**config.mk**
```make
export PLATFORM = ihp-sg13g2
export DESIGN_NAME = aes_core_sched
export DESIGN_NICKNAME = d
export VERILOG_FILES = /design/src/rtl/aes_scan_pkg.sv /design/src/rtl/rr_arbiter.sv /design/src/rtl/aes_core_sched.sv
export SDC_FILE = /design/constraint.sdc
export NUM_CORES = 1
export LEC_CHECK = 0
export BUFFER_PORTS_ARGS = -buffer_cell sg13g2_buf_2
export CAP_MARGIN = 20
export CORE_AREA = 18 18 383 386
export DETAILED_ROUTE_END_ITERATION = 6
export DIE_AREA = 0 0 401 404
export HOLD_SLACK_MARGIN = 0.08
export PLACE_DENSITY_LB_ADDON = 0.15
export SYNTH_ARGS = -nofsm -noshare
export SYNTH_HDL_FRONTEND = slang
export SYNTH_SLANG_ARGS = --single-unit
```
**constraint.sdc**
```tcl
create_clock -name clk -period 10 [get_ports clk]
set_clock_uncertainty 0.15 [all_clocks]
set_input_delay 2 -clock clk [delete_from_list [all_inputs] [get_ports clk]]
set_output_delay 2 -clock clk [all_outputs]
set_load 0.05 [all_outputs]
```
**src/rtl/aes_scan_pkg.sv**
```systemverilog
// Shared types and constants for the scan-side AES core scheduler.
package aes_scan_pkg;

  localparam int unsigned AES_BLK_W            = 128;
  localparam int unsigned DEFAULT_CORE_LATENCY = 11;

  typedef enum logic [1:0] {
    IDLE,
    LOAD,
    RUN,
    RESP
  } sched_state_t;

endpackage

```
**src/rtl/rr_arbiter.sv**
```systemverilog
// Combinational round-robin arbiter: grants the first requester above ptr_i, with wrap.
module rr_arbiter
  import aes_scan_pkg::*;
#(
  parameter int unsigned  NUM_REQ = 4,
  localparam int unsigned ID_W    = $clog2(NUM_REQ)
) (
  input  logic [NUM_REQ-1:0] req_i,
  input  logic [ID_W-1:0]    ptr_i,
  output logic [NUM_REQ-1:0] gnt_o,
  output logic [ID_W-1:0]    id_o,
  output logic               valid_o
);

  logic            found;
  logic [ID_W-1:0] cand;

  always_comb begin
    gnt_o = '0;
    id_o  = '0;
    found = 1'b0;
    cand  = '0;
    for (int unsigned i = 1; i <= NUM_REQ; i++) begin
      cand = ID_W'((32'(ptr_i) + i) % NUM_REQ);
      if (!found && req_i[cand]) begin
        found       = 1'b1;
        gnt_o[cand] = 1'b1;
        id_o        = cand;
      end
    end
  end

  assign valid_o = |req_i;

endmodule

```
**src/rtl/aes_core_sched.sv**
```systemverilog
// Shares one AES-128 core between NUM_REQ requesters, round-robin, one block at a time.
// Optional AES_CORE_SCHED_STATS_EN adds done_count/stall_cycles statistics outputs.
module aes_core_sched
  import aes_scan_pkg::*;
#(
  parameter int unsigned  NUM_REQ      = 4,
  parameter int unsigned  CORE_LATENCY = DEFAULT_CORE_LATENCY,
  localparam int unsigned ID_W         = $clog2(NUM_REQ)
) (
  input  logic                         clk,
  input  logic                         reset,
  input  logic [NUM_REQ-1:0]           req_valid,
  output logic [NUM_REQ-1:0]           req_ready,
  input  logic [NUM_REQ*AES_BLK_W-1:0] req_data,
  input  logic [AES_BLK_W-1:0]         key,
  output logic                         core_rst_n,
  output logic                         core_en,
  output logic                         core_start,
  output logic [AES_BLK_W-1:0]         core_plaintext,
  output logic [AES_BLK_W-1:0]         core_key,
  input  logic [AES_BLK_W-1:0]         core_cyphertext,
  output logic                         resp_valid,
  input  logic                         resp_ready,
  output logic [AES_BLK_W-1:0]         resp_data,
  output logic [ID_W-1:0]              resp_id,
  output logic                         busy
`ifdef AES_CORE_SCHED_STATS_EN
  ,
  output logic [15:0]                  done_count,
  output logic [15:0]                  stall_cycles
`endif
);

  localparam int unsigned CNT_W = $clog2(CORE_LATENCY + 1);

  sched_state_t         state_q, state_d;
  logic [ID_W-1:0]      ptr_q, ptr_d, id_q, id_d, gnt_id;
  logic [NUM_REQ-1:0]   gnt;
  logic                 gnt_vld;
  logic [AES_BLK_W-1:0] pt_q, pt_d, key_q, key_d, resp_data_q, resp_data_d;
  logic [CNT_W-1:0]     cnt_q, cnt_d;
  logic                 resp_valid_q, resp_valid_d;
  logic                 accept, run_done, resp_hs;

  rr_arbiter #(
    .NUM_REQ (NUM_REQ)
  ) u_arb (
    .req_i   (req_valid),
    .ptr_i   (ptr_q),
    .gnt_o   (gnt),
    .id_o    (gnt_id),
    .valid_o (gnt_vld)
  );

  assign accept   = (state_q == IDLE) && gnt_vld;
  assign run_done = (state_q == RUN) && (cnt_q == CNT_W'(CORE_LATENCY));
  assign resp_hs  = resp_valid_q && resp_ready;

  always_ff @(posedge clk or posedge reset) begin
    if (reset) begin
      state_q <= IDLE;
    end else begin
      state_q <= state_d;
    end
  end

  always_comb begin
    state_d = state_q;
    unique case (state_q)
      IDLE:    if (gnt_vld) state_d = LOAD;
      LOAD:    state_d = RUN;
      RUN:     if (run_done) state_d = RESP;
      RESP:    if (resp_hs) state_d = IDLE;
      default: state_d = IDLE;
    endcase
  end

  always_comb begin
    ptr_d        = ptr_q;
    id_d         = id_q;
    pt_d         = pt_q;
    key_d        = key_q;
    cnt_d        = cnt_q;
    resp_data_d  = resp_data_q;
    resp_valid_d = resp_valid_q;
    if (accept) begin
      ptr_d = gnt_id;
      id_d  = gnt_id;
      pt_d  = req_data[AES_BLK_W*gnt_id +: AES_BLK_W];
      key_d = key;
    end
    if (state_q == LOAD) begin
      cnt_d = CNT_W'(1);
    end else if ((state_q == RUN) && !run_done) begin
      cnt_d = cnt_q + CNT_W'(1);
    end
    if (run_done) begin
      resp_data_d  = core_cyphertext;
      resp_valid_d = 1'b1;
    end else if (resp_hs) begin
      resp_valid_d = 1'b0;
    end
  end

  always_ff @(posedge clk or posedge reset) begin
    if (reset) begin
      ptr_q        <= ID_W'(NUM_REQ - 1);
      id_q         <= '0;
      pt_q         <= '0;
      key_q        <= '0;
      cnt_q        <= '0;
      resp_data_q  <= '0;
      resp_valid_q <= 1'b0;
    end else begin
      ptr_q        <= ptr_d;
      id_q         <= id_d;
      pt_q         <= pt_d;
      key_q        <= key_d;
      cnt_q        <= cnt_d;
      resp_data_q  <= resp_data_d;
      resp_valid_q <= resp_valid_d;
    end
  end

  // Core sees reset with enable already high in LOAD, then start held for the whole RUN.
  always_comb begin
    core_en    = 1'b0;
    core_rst_n = 1'b0;
    core_start = 1'b0;
    req_ready  = '0;
    unique case (state_q)
      IDLE: req_ready = reset ? '0 : gnt;
      LOAD: core_en = 1'b1;
      RUN: begin
        core_en    = 1'b1;
        core_rst_n = 1'b1;
        core_start = 1'b1;
      end
      default: ;
    endcase
  end

  assign core_plaintext = pt_q;
  assign core_key       = key_q;
  assign resp_valid     = resp_valid_q;
  assign resp_data      = resp_data_q;
  assign resp_id        = id_q;
  assign busy           = (state_q != IDLE);

`ifdef AES_CORE_SCHED_STATS_EN
  logic [15:0] done_q, done_d, stall_q, stall_d;

  always_comb begin
    done_d  = done_q;
    stall_d = stall_q;
    if (resp_hs && (done_q != 16'hFFFF)) begin
      done_d = done_q + 16'd1;
    end
    if ((state_q == RESP) && !resp_ready && (stall_q != 16'hFFFF)) begin
      stall_d = stall_q + 16'd1;
    end
  end

  always_ff @(posedge clk or posedge reset) begin
    if (reset) begin
      done_q  <= '0;
      stall_q <= '0;
    end else begin
      done_q  <= done_d;
      stall_q <= stall_d;
    end
  end

  assign done_count   = done_q;
  assign stall_cycles = stall_q;
`endif

endmodule
```
==> results.py, run 1 <==
metrics = {
    "global_route": {
        "antenna_found_initial": 1,
        "overflow": 0,
        "grt_max_degree": 9,
        "grt_pass1_vias": 26600,
        "grt_usage_pct": 13.5,
        "grt_pass1_wl_um": 239000,
    },
    "final_layout": {
        "area_delta_synth_final_pct": 30.7,
        "final_core_util_pct": 42.8,
        "drive_above_1_share_pct": 31.8,
        "num_antenna_cells": 0,
        "register_area_mm2": 0.0194,
        "n_fill_cell": 8407,
        "multi_input_area_mm2": 0.0198,
        "fin_nets": 4656,
    },
    "detailed_routing": {
        "dr.pass1.iters": 5,
        "drtIter0Drc": 1843,
        "drt_wl_total_um": 176000,
        "viasPerCell": 6.61,
        "drc": 0,
        "ant_nets": 0,
        "dr_total_vias": 25700,
        "wl_per_cell_um": 45.4,
    },
    "cts": {
        "clk_pin_slew_worst_paths_ps": 20,
        "cts_root_buf": "buf_16",
        "h-tree-depth": 3,
        "clockBufferDepth": 3,
        "clock-sinks": 395,
        "ctsResizeCount": 0,
        "cts-hold-fix-buffers": 0,
        "clkLatencyLatePin_ps": 300,
        "post-cts-setup-buffers": 0,
        "cts_tree": "done",
        "cts_buffers": 59,
    },
    "setup_path": {
        "cp.buffers_inverters": 4,
        "end_kind": "primary output",
        "crit_path_frequent_cell": "buf_2",
        "cp_data_required_time_ps": 7850,
        "cp_top_family": "buffers and inverters",
        "worst_path_max_delay_cell": "buf_2",
        "critical_path.max_stage_delay_ps": 180,
        "cp_data_arrival_time_ps": 2900,
        "path_max_fanout": 6,
        "cp-start-kind": "input pin",
        "path_class": "input pin to primary output",
        "path_cells": "buf_2 > buf_1 > inv_1 > nor2_1 > o21ai_1 > nand2b_1 > a21oi_1 > buf_2",
    },
    "hold_path": {
        "hold_class": "flop to flop",
    },
    "floorplanning": {
        "die_h_um": 404,
        "start_util_pct": 32.7,
        "die_area_mm2": 0.162,
        "core_area_mm2": 0.134,
        "rows": 97,
        "fp.dieW_um": 401,
        "ios": 1170,
        "tap_cells": 0,
    },
    "run": {
        "cap_violations": 0,
    },
    "pwr": {
        "power-per-cell-area_mw_per_mm2": 149,
        "p_leak_nw": 5090,
        "peakVddDrop_v": 0.00301,
    },
    "timing": {
        "min_period_ps": 5050,
        "setup_viol": 0,
        "slew_headroom_pct": 85.4,
        "drv_fanout": 0,
        "worstMarginPinSlew_ps": 365,
        "tns_ps": 0,
        "max_freq_ghz": 0.198,
        "timing.final.hold_violations": 0,
        "slew_violations": 0,
        "grt_setup_unrepaired": "false",
        "worst_slack_ps": 4950,
        "fin_crit_sh_pct": 50.5,
    },
    "yosys": {
        "avgSynthCellArea_um2": 17.7,
        "synth.distinct_cells": 29,
        "synthCells": 2470,
        "syn-num-nets": 3245,
        "ys_warn_count": 1,
        "yosysSeqAreaShare_pct": 44.3,
        "synthTopCellsByArea": "dfrbpq_1 44%, mux2_1 11%, nand4_1 9.6%",
        "ys.flop_type": "dfrbpq_1",
        "synth_area_mm2": 0.0437,
        "synth_top_area_cell": "dfrbpq_1",
        "yosys.area.top_type_share_pct": 44.3,
        "yosys_register_bits": 395,
        "synthTopCellsByCount": "395 x dfrbpq_1, 384 x nand4_1, 258 x a221oi_1, 258 x mux2_1, 156 x buf_1",
        "synth_most_common_cell": "dfrbpq_1",
    },
    "placement": {
        "hpwlAfterDp_um": 153000,
        "post-place-ws_ps": 4990,
        "gp_congestion": 0.644,
        "port_buffers": 1169,
    },
    "status": {
        "status": "completed",
    },
}
path summary, 6_finish.rpt:
check | startpoint | endpoint | slack, ps | depth (start not counted)
hold / removal | resp_id[1]$_DFFE_PP0P_ | resp_id[1]$_DFFE_PP0P_ | 160 | 2
min in group asynchronous | reset | resp_id[0]$_DFFE_PP0P_ | 1910 | 2
hold reg to reg | resp_id[1]$_DFFE_PP0P_ | resp_id[1]$_DFFE_PP0P_ | 160 | 2
setup / recovery | req_valid[0] | req_ready[3] | 4950 | 8
max in group asynchronous | reset | resp_data[11]$_DFFE_PP0P_ | 5840 | 10
setup reg to reg | ptr_q[1]$_DFFE_PP1P_ | core_plaintext[51]$_DFFE_PP0P_ | 7000 | 13
report_power, final:
group	total, mW	switching [mW]	internal, mW
registers	3.45	0.259	3.19
logic	3.57	2.48	1.09
clock network	1.49	0.523	0.958
metal layers:
layer   routed length, um  track usage (%)  up-vias
Metal1                  -                -    12500
Metal5                355           0.0652        -
Metal3              83600             23.0      625
Metal4               5070            0.314       14
Metal2              87300             31.2    12600
state kept, by name (all words and copies together), names as in the netlist:
register and cells:
resp_data 128, resp_id 2, cnt_q 4, state_q 2, ptr_q 2, resp_valid 1
core_plaintext 128, core_key 128
stage by stage:
step	area, um^2	power, mW	hold slack, ps	std cells
after floorplan	43700	5.91	152	2470
after global placement	54200	7.01	143	3820
after detailed placement	54200	7.00	147	3820
after CTS	57200	8.48	164	3886
after global routing	57200	8.80	169	3886
final	57200	8.50	156	3886
worst min-delay path, delay by kind of cell, from the launching register on:
family                 cells  cell delay, ps
DFF                        1             170
AOI/OAI and AO/OA          1              60
buffers and inverters      1              30
placed cells by master (no fill, tap or decap), drive strengths merged, types with 4 or more instances in the layout:
| cell type | n |
|---|---|
| a21o | 129 |
| buf | 1740 |
| o21ai | 143 |
| nor2 | 12 |
| a21oi | 7 |
| nand2 | 134 |
| mux2 | 258 |
| a221oi | 258 |
| inv | 136 |
| nand4 | 384 |
| nand2b | 9 |
| nor2b | 130 |
| and3 | 129 |
| and2 | 5 |
| dfrbpq | 395 |
| or2 | 4 |
cell families after synthesis:
kind of cell	share of synthesized area [%]
AND/OR/NAND/NOR	19.0
buffers and inverters	10.5
flip-flops	44.3
XOR/XNOR	0.0332
multiplexers	10.7
AO/OA/AOI/OAI	15.5
final cells by class:
| class | count | area share (%) |
|---|---|---|
| repair buffers | 1674 | 25.0 |
| multi-input cells | 1615 | 34.6 |
| clock buffers | 66 | 5.24 |
| inverters | 136 | 1.30 |
| flip-flops and latches | 395 | 33.9 |
Note: power is estimated with default switching activity, not from simulation.
==> inputs of run 2 (changes only) <==
- CORE_AREA: 18 18 383 386 -> 18 18 381 384
- DIE_AREA: 0 0 401 404 -> 0 0 399 402
- clock period: 10 -> 4.38 ns (I/O delays scaled with it)
==> run 2 against run 1 <==
Clock power is 130% higher. Largest power group unchanged. Sequential cell count stayed put. Worst setup slack worse by 3500 ps. Combinational power is 130% higher. Count of clock-buffer cells in the layout stayed put. Sequential power is 130% higher. Global-route usage is 0.31 points higher. Highest routed layer unchanged. Critical path type is now input pin to flop.
==> results.py, run 2 (synthesized netlist as in run 1, its figures left out) <==
metrics = {
    "final_layout": {
        "drive_above_1_share_pct": 32.2,
        "n_fill_cell": 8157,
        "most-common-layout-cells": "1183 x buf_2, 497 x buf_1, 395 x dfrbpq_1, 384 x nand4_1",
        "finalInstanceArea_mm2": 0.0573,
        "area_delta_synth_final_pct": 31.1,
        "final_core_util_pct": 43.6,
        "final_common_cell": "buf_2",
        "fin_nets": 4665,
        "layoutNonFillerInstCount": 3897,
    },
    "setup_path": {
        "path_cells": "buf_2 > buf_1 > mux2_1 > buf_1 > buf_1 > buf_1 > buf_1 > buf_1 > buf_1 > buf_1 > a221oi_1 > o21ai_1 > a21o_1 > nand4_1",
        "path_max_fanout": 8,
        "crit_path_frequent_cell": "buf_1",
        "cp_data_arrival_time_ps": 2950,
        "cp-start-kind": "input pin",
        "path_class": "input pin to flop",
        "crit-reg2reg-launch": "state_q[1]$_DFFE_PP0P_",
        "end_kind": "flop",
        "cp_data_required_time_ps": 4400,
        "critical_path.max_stage_delay_ps": 230,
        "reg2reg_slack_ps": 1930,
        "cp-startpoint": "req_valid[3]",
        "worst_path_max_delay_cell": "mux2_1",
        "ff2ff_path_depth": 6,
    },
    "timing": {
        "timing.final.hold_violations": 0,
        "drv_fanout": 0,
        "slew_headroom_pct": 66.3,
        "grt_setup_unrepaired": "false",
        "setup_viol": 0,
        "tns_ps": 0,
        "slew_violations": 0,
        "worstMarginPinSlew_ps": 846,
        "max_freq_ghz": 0.341,
        "min_period_ps": 2930,
        "fin_crit_sh_pct": 66.9,
    },
    "detailed_routing": {
        "ant_nets": 0,
        "drt_wl_total_um": 179000,
        "drtIter0Drc": 1941,
        "dr_total_vias": 26500,
        "viasPerCell": 6.79,
        "wl_per_cell_um": 46.0,
        "dr.pass1.iters": 5,
        "drc": 0,
    },
    "status": {
        "status": "completed",
    },
    "cts": {
        "cts_root_buf": "buf_16",
        "clock-sinks": 395,
        "ctsResizeCount": 0,
        "cts_tree": "done",
        "clk_pin_slew_worst_paths_ps": 30,
        "cts_buffers": 59,
        "clkLatencyLatePin_ps": 310,
        "clockBufferDepth": 3,
        "h-tree-depth": 3,
        "post-cts-setup-buffers": 0,
        "cts-hold-fix-buffers": 0,
    },
    "placement": {
        "dpl_cell_area_mm2": 0.0543,
        "dp.cells": 3829,
        "gp_congestion": 0.662,
        "hpwlAfterDp_um": 155000,
        "port_buffers": 1169,
    },
    "hold_path": {
        "hold_class": "flop to flop",
        "hold_path_startpoint": "resp_id[0]$_DFFE_PP0P_",
        "whs_path_depth": 2,
    },
    "global_route": {
        "grt_pass1_vias": 26600,
        "grt_usage_pct": 13.8,
        "grt_pass1_wl_um": 241000,
        "antenna_found_initial": 7,
        "overflow": 0,
        "grt_max_degree": 9,
    },
    "floorplanning": {
        "start_util_pct": 33.2,
        "ios": 1170,
        "tap_cells": 0,
        "die_area_mm2": 0.160,
        "die_h_um": 402,
        "rows": 96,
        "fp.dieW_um": 399,
        "core_area_mm2": 0.132,
    },
    "pwr": {
        "p_leak_nw": 4980,
        "peakVddDrop_v": 0.00605,
        "power-per-cell-area_mw_per_mm2": 340,
    },
    "run": {
        "cap_violations": 0,
    },
}
run 2: worst paths after layout:
kind                                             endpoint
setup / recovery           core_plaintext[51]$_DFFE_PP0P_
hold / removal                     resp_id[0]$_DFFE_PP0P_
setup reg to reg                core_key[101]$_DFFE_PP0P_
hold reg to reg                    resp_id[0]$_DFFE_PP0P_
max in group asynchronous       resp_data[39]$_DFFE_PP0P_
min in group asynchronous  core_plaintext[20]$_DFFE_PP0P_
run 2: report_power, final:
group / switching [mW] / internal [mW]
clock: 1.17 / 2.19
sequential: 0.638 / 7.28
combinational: 5.70 / 2.51
run 2: worst max-delay path, delay by kind of cell:
kind / cells / cell delay, ps
compound gates: 3 / 320
buf+inv: 9 / 1410
mux: 1 / 230
simple gates: 1 / 100
run 2: routing by layer:
metal / share of wire (%) / GRT usage [%] / wire length (um) / vias up
Metal4: 3.9 / 0.421 / 7000 / 26
Metal5: 0.14 / 0 / 244 / -
Metal3: 46 / 22.9 / 82100 / 962
Metal2: 50 / 32.8 / 89800 / 13000
Metal1: - / - / - / 12500
run 2: layout make-up:
| cell class | count | area (um^2) | area share [%] |
|---|---|---|---|
| clock buffers | 66 | 2990 | 5.22 |
| repair buffers | 1683 | 14400 | 25.1 |
| inverters | 136 | 746 | 1.30 |
| diodes | 2 | 10.9 | 0.0190 |
| multi-input cells | 1615 | 19800 | 34.5 |
| flip-flops and latches | 395 | 19400 | 33.8 |
run 2: metrics by stage:
step | worst slack [ps] | hold slack (ps) | power, mW
after global placement | 1240 | 145 | 16.0
after CTS | 1580 | 157 | 19.4
after detailed placement | 1190 | 146 | 16.1
after global routing | 1370 | 171 | 20.1
final | 1450 | 160 | 19.5
after floorplan | 1440 | 152 | 13.4
